===== config.mk =====
export PLATFORM = ihp-sg13g2
export DESIGN_NAME = mem_bus_arbiter
export DESIGN_NICKNAME = d
export VERILOG_FILES = /design/src/rtl/mem_bus_arbiter.sv
export SDC_FILE = /design/constraint.sdc
export NUM_CORES = 1
export LEC_CHECK = 0
export BUFFER_PORTS_ARGS = -buffer_cell sg13g2_buf_4
export CAP_MARGIN = 20
export CORE_MARGIN = 18
export CORE_UTILIZATION = 25
export DETAILED_ROUTE_END_ITERATION = 10
export PLACE_DENSITY = 0.62
export SYNTH_ARGS = -nofsm -noshare
export SYNTH_HDL_FRONTEND = slang
export SYNTH_SLANG_ARGS = --single-unit

===== constraint.sdc =====
create_clock -name clk_i -period 1.7 [get_ports clk_i]
set_input_delay 0 -clock clk_i [delete_from_list [all_inputs] [get_ports clk_i]]
set_output_delay 0 -clock clk_i [all_outputs]
set_load 0.03 [all_outputs]

===== src/rtl/mem_bus_arbiter.sv =====
// Two-master arbiter onto the single MIOC data/IO port.
// IDLE -> XFER -> ACK per access; round-robin or fixed master-0 priority on ties.
module mem_bus_arbiter #(
    parameter int unsigned DATA_W   = 32,
    parameter bit          CPU_PRIO = 1'b0
) (
    input  logic              clk_i,
    input  logic              rst_ni,
    input  logic              m0_req_i,
    input  logic              m0_wr_i,
    input  logic [DATA_W-1:0] m0_addr_i,
    input  logic [DATA_W-1:0] m0_wdata_i,
    output logic [DATA_W-1:0] m0_rdata_o,
    output logic              m0_ack_o,
    input  logic              m1_req_i,
    input  logic              m1_wr_i,
    input  logic [DATA_W-1:0] m1_addr_i,
    input  logic [DATA_W-1:0] m1_wdata_i,
    output logic [DATA_W-1:0] m1_rdata_o,
    output logic              m1_ack_o,
    output logic              mem_ce_o,
    output logic              mem_wr_o,
    output logic [DATA_W-1:0] mem_addr_o,
    output logic [DATA_W-1:0] wt_data_o,
    input  logic [DATA_W-1:0] rd_data_i,
    output logic              busy_o
);

    typedef enum logic [1:0] {StIdle, StXfer, StAck} state_e;

    state_e              state_q, state_d;
    logic                gnt_q, gnt_d;
    logic                last_q, last_d;
    logic                m0_ack_q, m0_ack_d;
    logic                m1_ack_q, m1_ack_d;
    logic [DATA_W-1:0]   m0_rdata_q, m0_rdata_d;
    logic [DATA_W-1:0]   m1_rdata_q, m1_rdata_d;

    logic                sel_wr;
    logic [DATA_W-1:0]   sel_addr;
    logic [DATA_W-1:0]   sel_wdata;
    logic                in_xfer;

    assign sel_wr    = gnt_q ? m1_wr_i    : m0_wr_i;
    assign sel_addr  = gnt_q ? m1_addr_i  : m0_addr_i;
    assign sel_wdata = gnt_q ? m1_wdata_i : m0_wdata_i;
    assign in_xfer   = (state_q == StXfer);

    always_comb begin
        state_d    = state_q;
        gnt_d      = gnt_q;
        last_d     = last_q;
        m0_ack_d   = 1'b0;
        m1_ack_d   = 1'b0;
        m0_rdata_d = m0_rdata_q;
        m1_rdata_d = m1_rdata_q;
        unique case (state_q)
            StIdle: begin
                if (m0_req_i || m1_req_i) begin
                    state_d = StXfer;
                    if (m0_req_i && m1_req_i) begin
                        gnt_d = CPU_PRIO ? 1'b0 : ~last_q;
                    end else begin
                        gnt_d = m1_req_i;
                    end
                end
            end
            StXfer: begin
                state_d = StAck;
                last_d  = gnt_q;
                if (gnt_q) begin
                    m1_ack_d = 1'b1;
                    if (!sel_wr) m1_rdata_d = rd_data_i;
                end else begin
                    m0_ack_d = 1'b1;
                    if (!sel_wr) m0_rdata_d = rd_data_i;
                end
            end
            StAck: begin
                state_d = StIdle;
            end
            default: begin
                state_d = StIdle;
            end
        endcase
    end

    // last resets to 1 so master 0 wins the first tie.
    always_ff @(posedge clk_i or negedge rst_ni) begin
        if (!rst_ni) begin
            state_q    <= StIdle;
            gnt_q      <= 1'b0;
            last_q     <= 1'b1;
            m0_ack_q   <= 1'b0;
            m1_ack_q   <= 1'b0;
            m0_rdata_q <= '0;
            m1_rdata_q <= '0;
        end else begin
            state_q    <= state_d;
            gnt_q      <= gnt_d;
            last_q     <= last_d;
            m0_ack_q   <= m0_ack_d;
            m1_ack_q   <= m1_ack_d;
            m0_rdata_q <= m0_rdata_d;
            m1_rdata_q <= m1_rdata_d;
        end
    end

    assign mem_ce_o   = in_xfer;
    assign mem_wr_o   = in_xfer & sel_wr;
    assign mem_addr_o = in_xfer ? sel_addr  : '0;
    assign wt_data_o  = in_xfer ? sel_wdata : '0;
    assign busy_o     = (state_q != StIdle);
    assign m0_ack_o   = m0_ack_q;
    assign m1_ack_o   = m1_ack_q;
    assign m0_rdata_o = m0_rdata_q;
    assign m1_rdata_o = m1_rdata_q;

endmodule

==> flow_metrics.env, run 1 <==
export IMPL_post_route_min_period_ps=1480
export IMPL_crit_type="reg2out"
export IMPL_drc=0
export IMPL_clock_latency_ps=290
export IMPL_period_share_pct=87.0
export IMPL_yosys_warnings=1
export IMPL_dp_cells=699
export IMPL_violations="max-fanout violations"
export IMPL_area_growth_pct=88.9
export IMPL_max_stage_delay_ps=240
export IMPL_viasPerCell=5.12
export IMPL_worst_slew_pin_slew_ps=251
export IMPL_r2r_start="last_q$_DFFE_PN1P_"
export IMPL_start_util_pct=25.6
export IMPL_cp_start_kind="flip-flop"
export IMPL_fp_dieH_um=198
export IMPL_cts_setup_buffers=0
export IMPL_fp_coreArea_um2=25700
export IMPL_ys_seq_area_share_pct=52.2
export IMPL_critPathMaxFanout=8
export IMPL_cp_required_ps=1700
export IMPL_clock_sinks=70
export IMPL_fin_nets=921
export IMPL_ant_nets=0
export IMPL_drv_fanout=1
export IMPL_fin_ws_ps=220
export IMPL_timing_clock_skew_ps=6.46
export IMPL_final_util_pct=48.3
export IMPL_post_place_ws_ps=487
export IMPL_clockPowerShare_pct=19.2
export IMPL_first_global_vias=4342
export IMPL_cp_startpoint="gnt_q$_DFFE_PN0P_"
export IMPL_antenna_found_initial=0
export IMPL_max_freq_ghz=0.676
export IMPL_setup_viol=0
export IMPL_clk_pin_slew_ps=30
export IMPL_maxSlewViolCount=0
export IMPL_maxSlewHeadroom_pct=90.0
export IMPL_grt_pass1_wl_mm=34.0
export IMPL_r2r_end="gnt_q$_DFFE_PN0P_"
export IMPL_rows=42
export IMPL_timing_hold_violations_final=0
export IMPL_p_int_mw=6.93
export IMPL_cts_made_buffers=17
export IMPL_crit_end="wt_data_o[10]"
export IMPL_grt_use_total_pct=7.83
export IMPL_ir_drop_v=0.00918
export IMPL_rrSetupSlack_ps=490
export IMPL_routedWlPerCell_um=30.8
export IMPL_drtPass1Iterations=4
export IMPL_setup_tns_final_ps=0
export IMPL_cp_slowest_cell="dfrbpq_1"
export IMPL_netlist_area_um2=6560
export IMPL_grt_ovfl_total=0
export IMPL_ys_ff_latch=70
export IMPL_cp_depth=7
export IMPL_p_comb_share_pct=45.4
export IMPL_instances_no_fill=763
export IMPL_cts_root_buf="buf_8"
export IMPL_fin_area_um2=12400
export IMPL_power_frac_seq_pct=35.5
export IMPL_synthDistinctLibCells=16
export IMPL_vias=3909
export IMPL_p_switching_mw=3.46
export IMPL_swShare_pct=33.3
export IMPL_cp_data_arrival_time_ps=1480
export IMPL_cts_tree="built"
export IMPL_rr_worst_depth=4
export IMPL_place_port_buffers=298
export IMPL_first_iter_violations=159
export IMPL_h_tree_depth=4
export IMPL_status="finished, violations left"
export IMPL_cts_path_max_buffers=2
export IMPL_gp_congestion=0.657
export IMPL_crit_family="buffers and inverters"
export IMPL_antenna_cells=0
export IMPL_layout_drive_gt1_share_pct=41.8
export IMPL_rsz0062_at_grt="no"
export IMPL_p_per_area_nw_per_um2=838
export IMPL_crit_path_cell_trace="buf_1 > buf_1 > buf_1 > buf_2 > nand2_1 > a21oi_1 > buf_4"
export IMPL_layout_common_cells="buf_4 (298), nand2_1 (130), dfrbpq_1 (70), a21oi_1 (67), mux2_1 (64)"
export IMPL_end_kind="primary output"
export IMPL_final_common_cell="buf_4"
export IMPL_syn_avg_cell_area_um2=17.5
export IMPL_crit_path_frequent_cell="buf_1"
export IMPL_critPathBufInv=5
export IMPL_maxCapViolations=0
export IMPL_syn_num_nets=542
export IMPL_dieArea_um2=39200
export IMPL_placed_area_um2=11000
export IMPL_ioPinCount=299
export IMPL_p_leak_nw=977
export IMPL_syn_inst=376
export IMPL_grt_start_max_net_pins=17
export IMPL_tap_cells=0
export IMPL_min_delay_path_class="in2reg"
export IMPL_dieWidth_um=198
export IMPL_wl_mm=23.5
export IMPL_dpl_hpwl_mm=19.6
power by group through the flow:
| stage | registers [mW] | logic, mW | clock network (mW) |
|---|---|---|---|
| after floorplan | 4.29 | 1.79 | 0 |
| after global placement | 3.70 | 4.59 | 0 |
| after detailed placement | 3.70 | 4.64 | 0 |
| after CTS | 3.69 | 4.73 | 2.02 |
| after global routing | 3.75 | 5.01 | 2.08 |
| final | 3.69 | 4.71 | 1.99 |
how the worst min path moves through the flow:
| stage | startpoint | end | slack, ps | cells after the start |
|---|---|---|---|---|
| after detailed placement | m1_req_i | gnt_q$_DFFE_PN0P_ | 180 | 3 |
| after floorplan | rst_ni | gnt_q$_DFFE_PN0P_ | 100 | 0 |
| after global placement | m1_req_i | state_q[0]$_DFFE_PN0P_ | 180 | 3 |
| final | m1_wr_i | m1_rdata_o[7]$_DFFE_PN0P_ | 100 | 4 |
| after CTS | m1_wr_i | m1_rdata_o[6]$_DFFE_PN0P_ | 100 | 4 |
| after global routing | m1_wr_i | m1_rdata_o[6]$_DFFE_PN0P_ | 120 | 4 |
layer usage:
| metal | up-vias | global-route usage (%) | routed length [um] |
|---|---|---|---|
| Metal1 | 2079 | - | - |
| Metal2 | 1793 | 18.4 | 12000 |
| Metal3 | 37 | 13.3 | 11200 |
| Metal4 | 0 | 0.136 | 316 |
| Metal5 | - | 0 | 0 |
logic make-up after synthesis:
group,Yosys count,share of synthesized area [%]
buffers and inverters,36,5.09
DFF,70,52.2
AOI/OAI and AO/OA,70,9.67
muxes,64,17.7
and+or+nand+nor,136,15.3
stage by stage:
step                power, mW  hold slack [ps]
detailed placement       8.34              185
floorplan                6.08             97.0
CTS                      10.4             97.0
global placement         8.30              183
global route             10.8              115
finish                   10.4              102
sequential cells by signal, indices dropped and copies added, names as in the netlist:
signal and cells:
gnt_q 1, last_q 1, m0_rdata_o 32, m1_rdata_o 32, state_q 2, m1_ack_o 1
m0_ack_o 1
layout make-up:
class	instances	area, um^2
repair buffers	390	5330
multi-input cells	270	2800
clock inverters	10	54.4
inverters	6	34.5
flip-flops and latches	70	3430
fillers	1398	13300
clock buffers	17	749
tightest hold or removal path, cell delays in order:
cell	delay, ps
buf_4	70
nor3_2	30
buf_2	110
mux2_1	110
cell usage after synthesis:
| cell | instances | area share, % |
|---|---|---|
| a21oi_1 | 67 | 9.3 |
| buf_1 | 21 | 2.3 |
| buf_2 | 2 | 0.28 |
| buf_4 | 4 | 0.88 |
| buf_8 | 3 | 1.1 |
| dfrbpq_1 | 70 | 52 |
| inv_1 | 5 | 0.41 |
| inv_2 | 1 | 0.11 |
| mux2_1 | 64 | 18 |
| nand2_1 | 130 | 14 |
| nand2b_1 | 1 | 0.14 |
| nor2_1 | 2 | 0.22 |
| nor3_2 | 1 | 0.25 |
| o21ai_1 | 3 | 0.41 |
| or2_1 | 1 | 0.14 |
| or3_1 | 1 | 0.19 |
timing repair:
action,in CTS,in global routing
hold buffers,37,0
hold endpoints to repair,68,0
setup endpoints to repair,0,1
resized for setup,0,1
No activity file was read; power rests on OpenSTA's default activity.
==> inputs of run 2 (changes only) <==
--- a/config.mk
+++ b/config.mk
@@ -9,6 +9,7 @@
 export CAP_MARGIN = 20
 export CORE_MARGIN = 18
 export CORE_UTILIZATION = 25
+export CTS_BUF_LIST = sg13g2_buf_2 sg13g2_buf_4 sg13g2_buf_8
 export DETAILED_ROUTE_END_ITERATION = 10
 export PLACE_DENSITY = 0.62
 export SYNTH_ARGS = -nofsm -noshare
==> run 2 against run 1 <==
The run still ends with max-fanout violations unresolved. Design area is 3.1% lower. Count of clock-buffer cells in the layout stayed put. Global-route usage hardly changed. Non-clock buffer count is 2 lower. Largest cell class unchanged.
==> flow_metrics.env, run 2 (synthesis results as in run 1) <==
export IMPL_status="finished, violations left"
export IMPL_violations="max-fanout violations"
export IMPL_tap_cells=0
export IMPL_layout_drive_gt1_share_pct=41.8
export IMPL_first_global_vias=4339
export IMPL_antenna_found_initial=0
export IMPL_whs_ps=162
export IMPL_p_comb_share_pct=49.0
export IMPL_area_growth_pct=83.1
export IMPL_wl_mm=23.3
export IMPL_r2r_start="state_q[1]$_DFFE_PN0P_"
export IMPL_cp_startpoint="gnt_q$_DFFE_PN0P_"
export IMPL_rrSetupSlack_ps=490
export IMPL_clockPowerShare_pct=12.5
export IMPL_critPathMaxFanout=8
export IMPL_viasPerCell=5.10
export IMPL_rr_worst_depth=5
export IMPL_dieWidth_um=198
export IMPL_drv_fanout=1
export IMPL_dpl_hpwl_mm=19.6
export IMPL_gp_congestion=0.657
export IMPL_final_util_pct=46.8
export IMPL_crit_type="reg2out"
export IMPL_worst_slew_pin_slew_ps=250
export IMPL_ir_drop_v=0.00992
export IMPL_ant_nets=0
export IMPL_setup_viol=0
export IMPL_clock_latency_ps=220
export IMPL_fillers=1434
export IMPL_grt_use_total_pct=7.80
export IMPL_p_switching_mw=3.33
export IMPL_rows=42
export IMPL_setup_tns_final_ps=0
export IMPL_min_delay_path_class="in2reg"
export IMPL_cts_path_max_buffers=2
export IMPL_maxCapViolations=0
export IMPL_p_per_area_nw_per_um2=796
export IMPL_drc=0
export IMPL_grt_start_max_net_pins=17
export IMPL_fin_nets=919
export IMPL_p_int_mw=6.23
export IMPL_h_tree_depth=4
export IMPL_cts_setup_buffers=0
export IMPL_first_iter_violations=144
export IMPL_power_frac_seq_pct=38.5
export IMPL_cts_resized=0
export IMPL_cts_root_buf="buf_8"
export IMPL_cp_required_ps=1700
export IMPL_fin_area_um2=12000
export IMPL_timing_hold_violations_final=0
export IMPL_routedWlPerCell_um=30.6
export IMPL_ioPinCount=299
export IMPL_swShare_pct=34.8
export IMPL_fp_dieH_um=198
export IMPL_place_port_buffers=298
export IMPL_grt_pass1_wl_mm=33.7
export IMPL_layout_common_cells="buf_4 (298), nand2_1 (130), dfrbpq_1 (70), a21oi_1 (67), mux2_1 (64)"
export IMPL_start_util_pct=25.6
export IMPL_final_common_cell="buf_4"
export IMPL_maxSlewHeadroom_pct=90.0
export IMPL_clock_sinks=70
export IMPL_post_route_min_period_ps=1460
export IMPL_drtPass1Iterations=4
export IMPL_max_freq_ghz=0.685
export IMPL_clk_pin_slew_ps=30
export IMPL_fp_coreArea_um2=25700
export IMPL_cts_tree="built"
export IMPL_cp_start_kind="flip-flop"
export IMPL_rsz0062_at_grt="no"
export IMPL_dieArea_um2=39200
export IMPL_r2r_end="m1_rdata_o[16]$_DFFE_PN0P_"
export IMPL_placed_area_um2=11000
export IMPL_timing_clock_skew_ps=3.57
export IMPL_p_leak_nw=987
export IMPL_crit_end="wt_data_o[10]"
export IMPL_antenna_cells=0
export IMPL_grt_ovfl_total=0
export IMPL_period_share_pct=85.9
export IMPL_cp_data_arrival_time_ps=1460
export IMPL_end_kind="primary output"
export IMPL_maxSlewViolCount=0
export IMPL_cts_made_buffers=17
export IMPL_p_total_mw=9.56
export IMPL_vias=3882
## run 2: cell types whose count changed in the layout (fill, tap and decap cells not counted), sizes merged
| cell | previous run | this run |
|---|---|---|
| dlygate4sd3 | 37 | 35 |
## run 2: routing by layer
metal | wire, um | GRT usage (%) | vias to the layer above
Metal1 | - | - | 2071
Metal2 | 11900 | 18.4 | 1779
Metal5 | 0 | 0 | -
Metal3 | 11100 | 13.2 | 32
Metal4 | 306 | 0.136 | 0
## run 2: worst max-delay path: stages (launching register included)
cell and delay [ps]:
dfrbpq_1 240, buf_1 160, buf_1 170, buf_1 170
buf_1 180, nand2_1 80, a21oi_1 100, buf_4 140
## run 2: worst min-delay path by stage
stage,start,end,slack (ps),depth (start not counted)
global route,m1_wr_i,m1_rdata_o[6]$_DFFE_PN0P_,180,4
floorplan,rst_ni,gnt_q$_DFFE_PN0P_,100,0
CTS,m1_wr_i,m1_rdata_o[7]$_DFFE_PN0P_,170,4
detailed placement,m1_req_i,gnt_q$_DFFE_PN0P_,180,3
finish,m1_wr_i,m1_rdata_o[7]$_DFFE_PN0P_,160,4
global placement,m1_req_i,state_q[0]$_DFFE_PN0P_,180,3
## run 2: area by class of cell
type                            instances  area, um^2  area share, %
Clock inverter                         10        54.4          0.453
Inverter                                6        34.5          0.287
Timing Repair Buffer                  388        5300           44.1
Sequential cell                        70        3430           28.5
Clock buffer                           17         401           3.34
Multi-Input combinational cell        270        2800           23.3
## run 2: what timing repair did
item / in CTS / in global routing
hold endpoints to repair: 68 / 0
hold buffers: 35 / 0
endpoints found under the setup margin: 0 / 0
## run 2: power by group through the flow
stage,clock (mW),sequential (mW),combinational (mW)
floorplan,0,4.29,1.79
global placement,0,3.70,4.59
detailed placement,0,3.70,4.64
CTS,1.22,3.69,4.71
global route,1.28,3.75,4.99
finish,1.20,3.68,4.68
## run 2: metrics by stage
step	setup WS, ps	instances
final	240	761
after global routing	55.3	761
after CTS	230	761
after detailed placement	487	699
after global placement	535	699
after floorplan	738	376
